### src/rtl/ann_pkg.sv
// Shared constants and state encoding for the ANN neuron blocks.
package ann_pkg;
  localparam int N_IN  = 28;
  localparam int AW    = 5;
  localparam int DW    = 16;
  localparam int FRAC  = 8;
  localparam int ACC_W = 2 * DW + AW;

  typedef enum logic [1:0] {IDLE, RUN, DRAIN, DONE} state_t;
endpackage

### src/rtl/ann_sat_shift.sv
// Converts a wide Q-format accumulator to a DW-bit result:
// arithmetic shift right by FRAC, then clamp to the signed DW range.
module ann_sat_shift #(
  parameter int ACC_W = ann_pkg::ACC_W,
  parameter int DW    = ann_pkg::DW,
  parameter int FRAC  = ann_pkg::FRAC
) (
  input  logic signed [ACC_W-1:0] acc_i,
  output logic signed [DW-1:0]    y_o
);
  localparam logic signed [ACC_W-1:0] Y_MAX = {{(ACC_W-DW+1){1'b0}}, {(DW-1){1'b1}}};
  localparam logic signed [ACC_W-1:0] Y_MIN = ~Y_MAX;

  logic signed [ACC_W-1:0] shifted;

  always_comb begin
    shifted = acc_i >>> FRAC;
    if (shifted > Y_MAX)      y_o = Y_MAX[DW-1:0];
    else if (shifted < Y_MIN) y_o = Y_MIN[DW-1:0];
    else                      y_o = shifted[DW-1:0];
  end
endmodule

### src/rtl/neuron_mac_ctrl.sv
// Single-neuron dot-product controller: loads weights into an external BRAM,
// streams activations against them with a 1 MAC/cycle pipeline, returns a saturated result.
module neuron_mac_ctrl #(
  parameter int N_IN = ann_pkg::N_IN,
  parameter int AW   = ann_pkg::AW,
  parameter int DW   = ann_pkg::DW,
  parameter int FRAC = ann_pkg::FRAC
) (
  input  logic          CLK,
  input  logic          RST_N,
  input  logic          start,
  output logic          busy,
  input  logic          x_valid,
  input  logic [DW-1:0] x_data,
  output logic          x_ready,
  input  logic          ld_valid,
  input  logic [AW-1:0] ld_addr,
  input  logic [DW-1:0] ld_data,
  output logic          ld_ready,
  output logic          ld_err,
  output logic [AW-1:0] bram_addr,
  output logic [DW-1:0] bram_di,
  output logic          bram_en,
  output logic          bram_we,
  input  logic [DW-1:0] bram_do,
  output logic          y_valid,
  output logic [DW-1:0] y_data,
  input  logic          y_ready
);
  import ann_pkg::*;

  localparam int ACC_W = 2 * DW + AW;
  localparam logic [AW-1:0] LAST_IDX = AW'(N_IN - 1);

  state_t                  state_q, state_d;
  logic [AW-1:0]           idx_q, idx_d;
  logic signed [2*DW-1:0]  prod_q, prod_d;
  logic                    pvalid_q, pvalid_d;
  logic signed [ACC_W-1:0] acc_q, acc_d;
  logic                    alive_q;
  logic                    busy_q, x_ready_q, y_valid_q;
  logic signed [2*DW-1:0]  x_ext, w_ext;
  logic signed [DW-1:0]    sat_y;

  ann_sat_shift #(.ACC_W(ACC_W), .DW(DW), .FRAC(FRAC)) u_sat (
    .acc_i (acc_q),
    .y_o   (sat_y)
  );

  always_comb begin
    state_d   = state_q;
    idx_d     = idx_q;
    prod_d    = prod_q;
    pvalid_d  = 1'b0;
    acc_d     = acc_q;
    ld_ready  = 1'b0;
    ld_err    = 1'b0;
    bram_en   = 1'b0;
    bram_we   = 1'b0;
    bram_addr = '0;
    bram_di   = '0;
    x_ext     = {{DW{x_data[DW-1]}}, x_data};
    w_ext     = {{DW{bram_do[DW-1]}}, bram_do};

    // Second pipeline stage: fold the product captured on the previous beat.
    if (pvalid_q) acc_d = acc_q + $signed({{(ACC_W-2*DW){prod_q[2*DW-1]}}, prod_q});

    case (state_q)
      IDLE: begin
        // alive_q holds everything quiet for the first cycle out of reset.
        if (alive_q) begin
          if (start) begin
            state_d = RUN;
            idx_d   = '0;
            acc_d   = '0;
            prod_d  = '0;
          end else begin
            ld_ready = 1'b1;
            if (ld_valid) begin
              if (ld_addr <= LAST_IDX) begin
                bram_en   = 1'b1;
                bram_we   = 1'b1;
                bram_addr = ld_addr;
                bram_di   = ld_data;
              end else begin
                ld_err = 1'b1;
              end
            end
          end
        end
      end
      RUN: begin
        bram_addr = idx_q;
        bram_en   = x_valid;
        if (x_valid) begin
          prod_d   = x_ext * w_ext;
          pvalid_d = 1'b1;
          idx_d    = idx_q + AW'(1);
          if (idx_q == LAST_IDX) state_d = DRAIN;
        end
      end
      DRAIN: state_d = DONE;
      DONE:  if (y_ready) state_d = IDLE;
      default: state_d = IDLE;
    endcase

    busy    = busy_q;
    x_ready = x_ready_q;
    y_valid = y_valid_q;
    y_data  = y_valid_q ? sat_y : '0;
  end

  always_ff @(posedge CLK) begin
    if (!RST_N) begin
      state_q   <= IDLE;
      idx_q     <= '0;
      prod_q    <= '0;
      pvalid_q  <= 1'b0;
      acc_q     <= '0;
      alive_q   <= 1'b0;
      busy_q    <= 1'b0;
      x_ready_q <= 1'b0;
      y_valid_q <= 1'b0;
    end else begin
      state_q   <= state_d;
      idx_q     <= idx_d;
      prod_q    <= prod_d;
      pvalid_q  <= pvalid_d;
      acc_q     <= acc_d;
      alive_q   <= 1'b1;
      busy_q    <= (state_d != IDLE);
      x_ready_q <= (state_d == RUN);
      y_valid_q <= (state_d == DONE);
    end
  end
endmodule

### config.mk
export PLATFORM = asap7
export DESIGN_NAME = neuron_mac_ctrl
export DESIGN_NICKNAME = d
export VERILOG_FILES = /design/src/rtl/ann_pkg.sv /design/src/rtl/ann_sat_shift.sv /design/src/rtl/neuron_mac_ctrl.sv
export SDC_FILE = /design/constraint.sdc
export NUM_CORES = 1
export LEC_CHECK = 0
export ABC_AREA = 1
export BUFFER_PORTS_ARGS = -buffer_cell BUFx4_ASAP7_75t_R
export CAP_MARGIN = 0
export CORE_ASPECT_RATIO = 0.75
export CORE_MARGIN = 2
export CORE_UTILIZATION = 26
export CORNER = WC
export CTS_CLUSTER_SIZE = 14
export DETAILED_ROUTE_END_ITERATION = 12
export SKIP_CTS_REPAIR_TIMING = 1
export SLEW_MARGIN = 20
export SYNTH_ARGS = -nofsm -noshare
export SYNTH_HDL_FRONTEND = slang
export SYNTH_SLANG_ARGS = --single-unit
### constraint.sdc
# times in ps, capacitances in fF
create_clock -name CLK -period 2800 [get_ports CLK]
set_input_delay 140 -clock CLK [delete_from_list [all_inputs] [get_ports CLK]]
set_output_delay 140 -clock CLK [all_outputs]
set_load 0.5 [all_outputs]
==> out/qor.yml <==
finalCritPeriodShare_pct: 49.6
clk_pin_slew_ps: 27
n_antenna_cell: 0
num_rows: 93
critical_path_required_ps: 2850
clock_tree.root_cell: "BUFx8"
critPathBufInv: 8
hold_violations: 0
vias: 15287
clkLatencyLatePin_ps: 80
fin_skew_ps: 5.35
ant_nets: 0
fill_cells: 3962
drive_gt1_share_pct: 33.6
critPathTopFamily: "adder cells"
worstPathMaxFanout: 19
cts_sinks: 81
grt_usage_pct: 5.01
syn_inst: 2101
cp_slowest_cell: "FAx1"
dieArea_um2: 1120
hpwl_um: 3930
path_class: "in2reg"
start_kind: "input pin"
period_needed_ps: 1390
grt_pass1_vias: 14065
netlist_area_um2: 224
htreeDepth: 3
relSlewSlack_pct: 24.0
cp_slowest_stage_delay_ps: 152
die_w_um: 37.9
gp_congestion: 0.571
hold_class: "in2reg"
synth.distinct_cells: 35
grt_max_degree: 32
endpoint_kind: "flip-flop"
syn_to_final_growth_pct: 5.75
rsz0062_at_grt: "no"
ios: 103
wire_per_inst_um: 1.93
tns_ps: 0
via_per_inst: 6.51
numPortBuffers: 102
max_freq_mhz: 720
drc: 0
setup_viol: 0
ys_seq_elements: 81
drtIter0Drc: 338
start_util_pct: 26.4
wl_um: 4540
cp.arrival_ps: 1440
worstMarginPinSlew_ps: 243
syn-num-nets: 2395
syn_area_per_cell_um2: 0.107
cts_tree: "built"
numCtsBuffers: 9
seq_area_frac_synth_pct: 10.5
grt_overflow: 0
die-height_um: 29.4
synth_warnings: 1
drtPass1Iterations: 4
status: "finished clean"
grt_pass1_wl_um: 7380
core_area_um2: 850
final_nets: 2405
maxCapViolations: 0
slew_viol_final: 0
cts_buffer_depth: 2
cp_common_cell: "AOI21x1"
cell usage in the layout, fill, tap and decap left out, drive strengths merged, types with 19 or more instances in the layout:
cell type and n:
INV 517, BUF 123, AND2 326, XOR2 145, FA 235, NAND2 78
OA21 44, OA211 19, AOI21 85, XNOR2 22, AO32 19, OAI21 59
AND3 25, AO21 118, NOR2 141, OR3 28, DFFHQN 81
routing by layer:
metal  share of wire (%)  track usage (%)  wire, um
M7                     0                0         0
M4                   8.6             1.17       390
M2                    46             13.7      2110
M6                     0                0         0
M5                   3.1            0.918       141
M3                    42             8.70      1910
state kept, by name, summed over array words and instances, names as in the netlist:
register,count
acc_q,37
prod_q,32
idx_q,5
state_q,2
alive_q,1
busy,1
pvalid_q,1
x_ready,1
y_valid,1
cells in the mapped netlist, drive strengths merged:
cell type	count	area, um2
AND2	326	28.5
AND3	25	2.19
AND4	3	0.306
AND5	1	0.117
AO21	118	10.3
AO22	3	0.394
AO221	7	1.02
AO32	19	2.22
AOI21	85	9.91
AOI22	4	0.583
AOI221	4	0.816
BUF	112	8.49
DFFHQN	81	23.6
FA	235	48.0
INV	514	22.5
MAJ	8	1.05
NAND2	78	7.00
NOR2	141	12.4
NOR3	2	0.321
OA21	44	4.49
OA211	19	2.22
OAI21	59	6.88
OAI22	3	0.437
OR2	10	0.875
OR3	28	2.45
OR4	3	0.306
OR5	2	0.233
XNOR2	22	3.53
XOR2	145	23.3
layout make-up:
cell class | instances | area, um2 | area share (%)
clock buffer | 12 | 2.89 | 1.22
timing repair buffer | 111 | 11.1 | 4.66
inverter | 514 | 22.6 | 9.50
clock inverter | 4 | 0.598 | 0.252
multi-input combinational | 1394 | 170 | 71.5
sequential | 81 | 23.6 | 9.96
tap | 233 | 6.79 | 2.86
cell families after synthesis:
group	count (synthesis)	share of synthesized area [%]
AO/OA/AOI/OAI	365	17.5
XOR/XNOR	167	11.9
adder cells (fa/ha/maj)	243	21.8
buffers and inverters	626	13.8
flip-flops	81	10.5
AND/OR/NAND/NOR	619	24.4
final timing paths:
path	to	slack [ps]	start	depth (start not counted)
worst max-delay path	prod_q[30]$_SDFFE_PN0P_	1410	bram_do[3]	31
worst min-delay path	alive_q$_DFF_P_	95	RST_N	1
worst max register to register	acc_q[36]$_SDFF_PN0_	2100	prod_q[0]$_SDFFE_PN0P_	18
worst min register to register	acc_q[6]$_SDFF_PN0_	111	acc_q[6]$_SDFF_PN0_	2
worst register-to-register path: cells and delay by family, from the launching register on:
kind / cells / stage delay, ps
adders and majority gates: 1 / 49
and+or+nand+nor: 7 / 226
DFF: 1 / 109
AOI/OAI and AO/OA: 10 / 295
through the flow:
step	utilization, %	area (um2)	instances	hold slack [ps]	worst slack, ps
global route	27.9	237	2349	91.4	1329
detailed placement	27.5	234	2333	111	1322
global placement	27.5	234	2331	110	1322
CTS	27.9	237	2349	91.6	1407
floorplan	-	224	2101	106	1385
finish	27.9	237	2349	95.4	1410
Power is not shown: default switching activity piles up to over one toggle a cycle in this logic, so the estimate is an artifact.
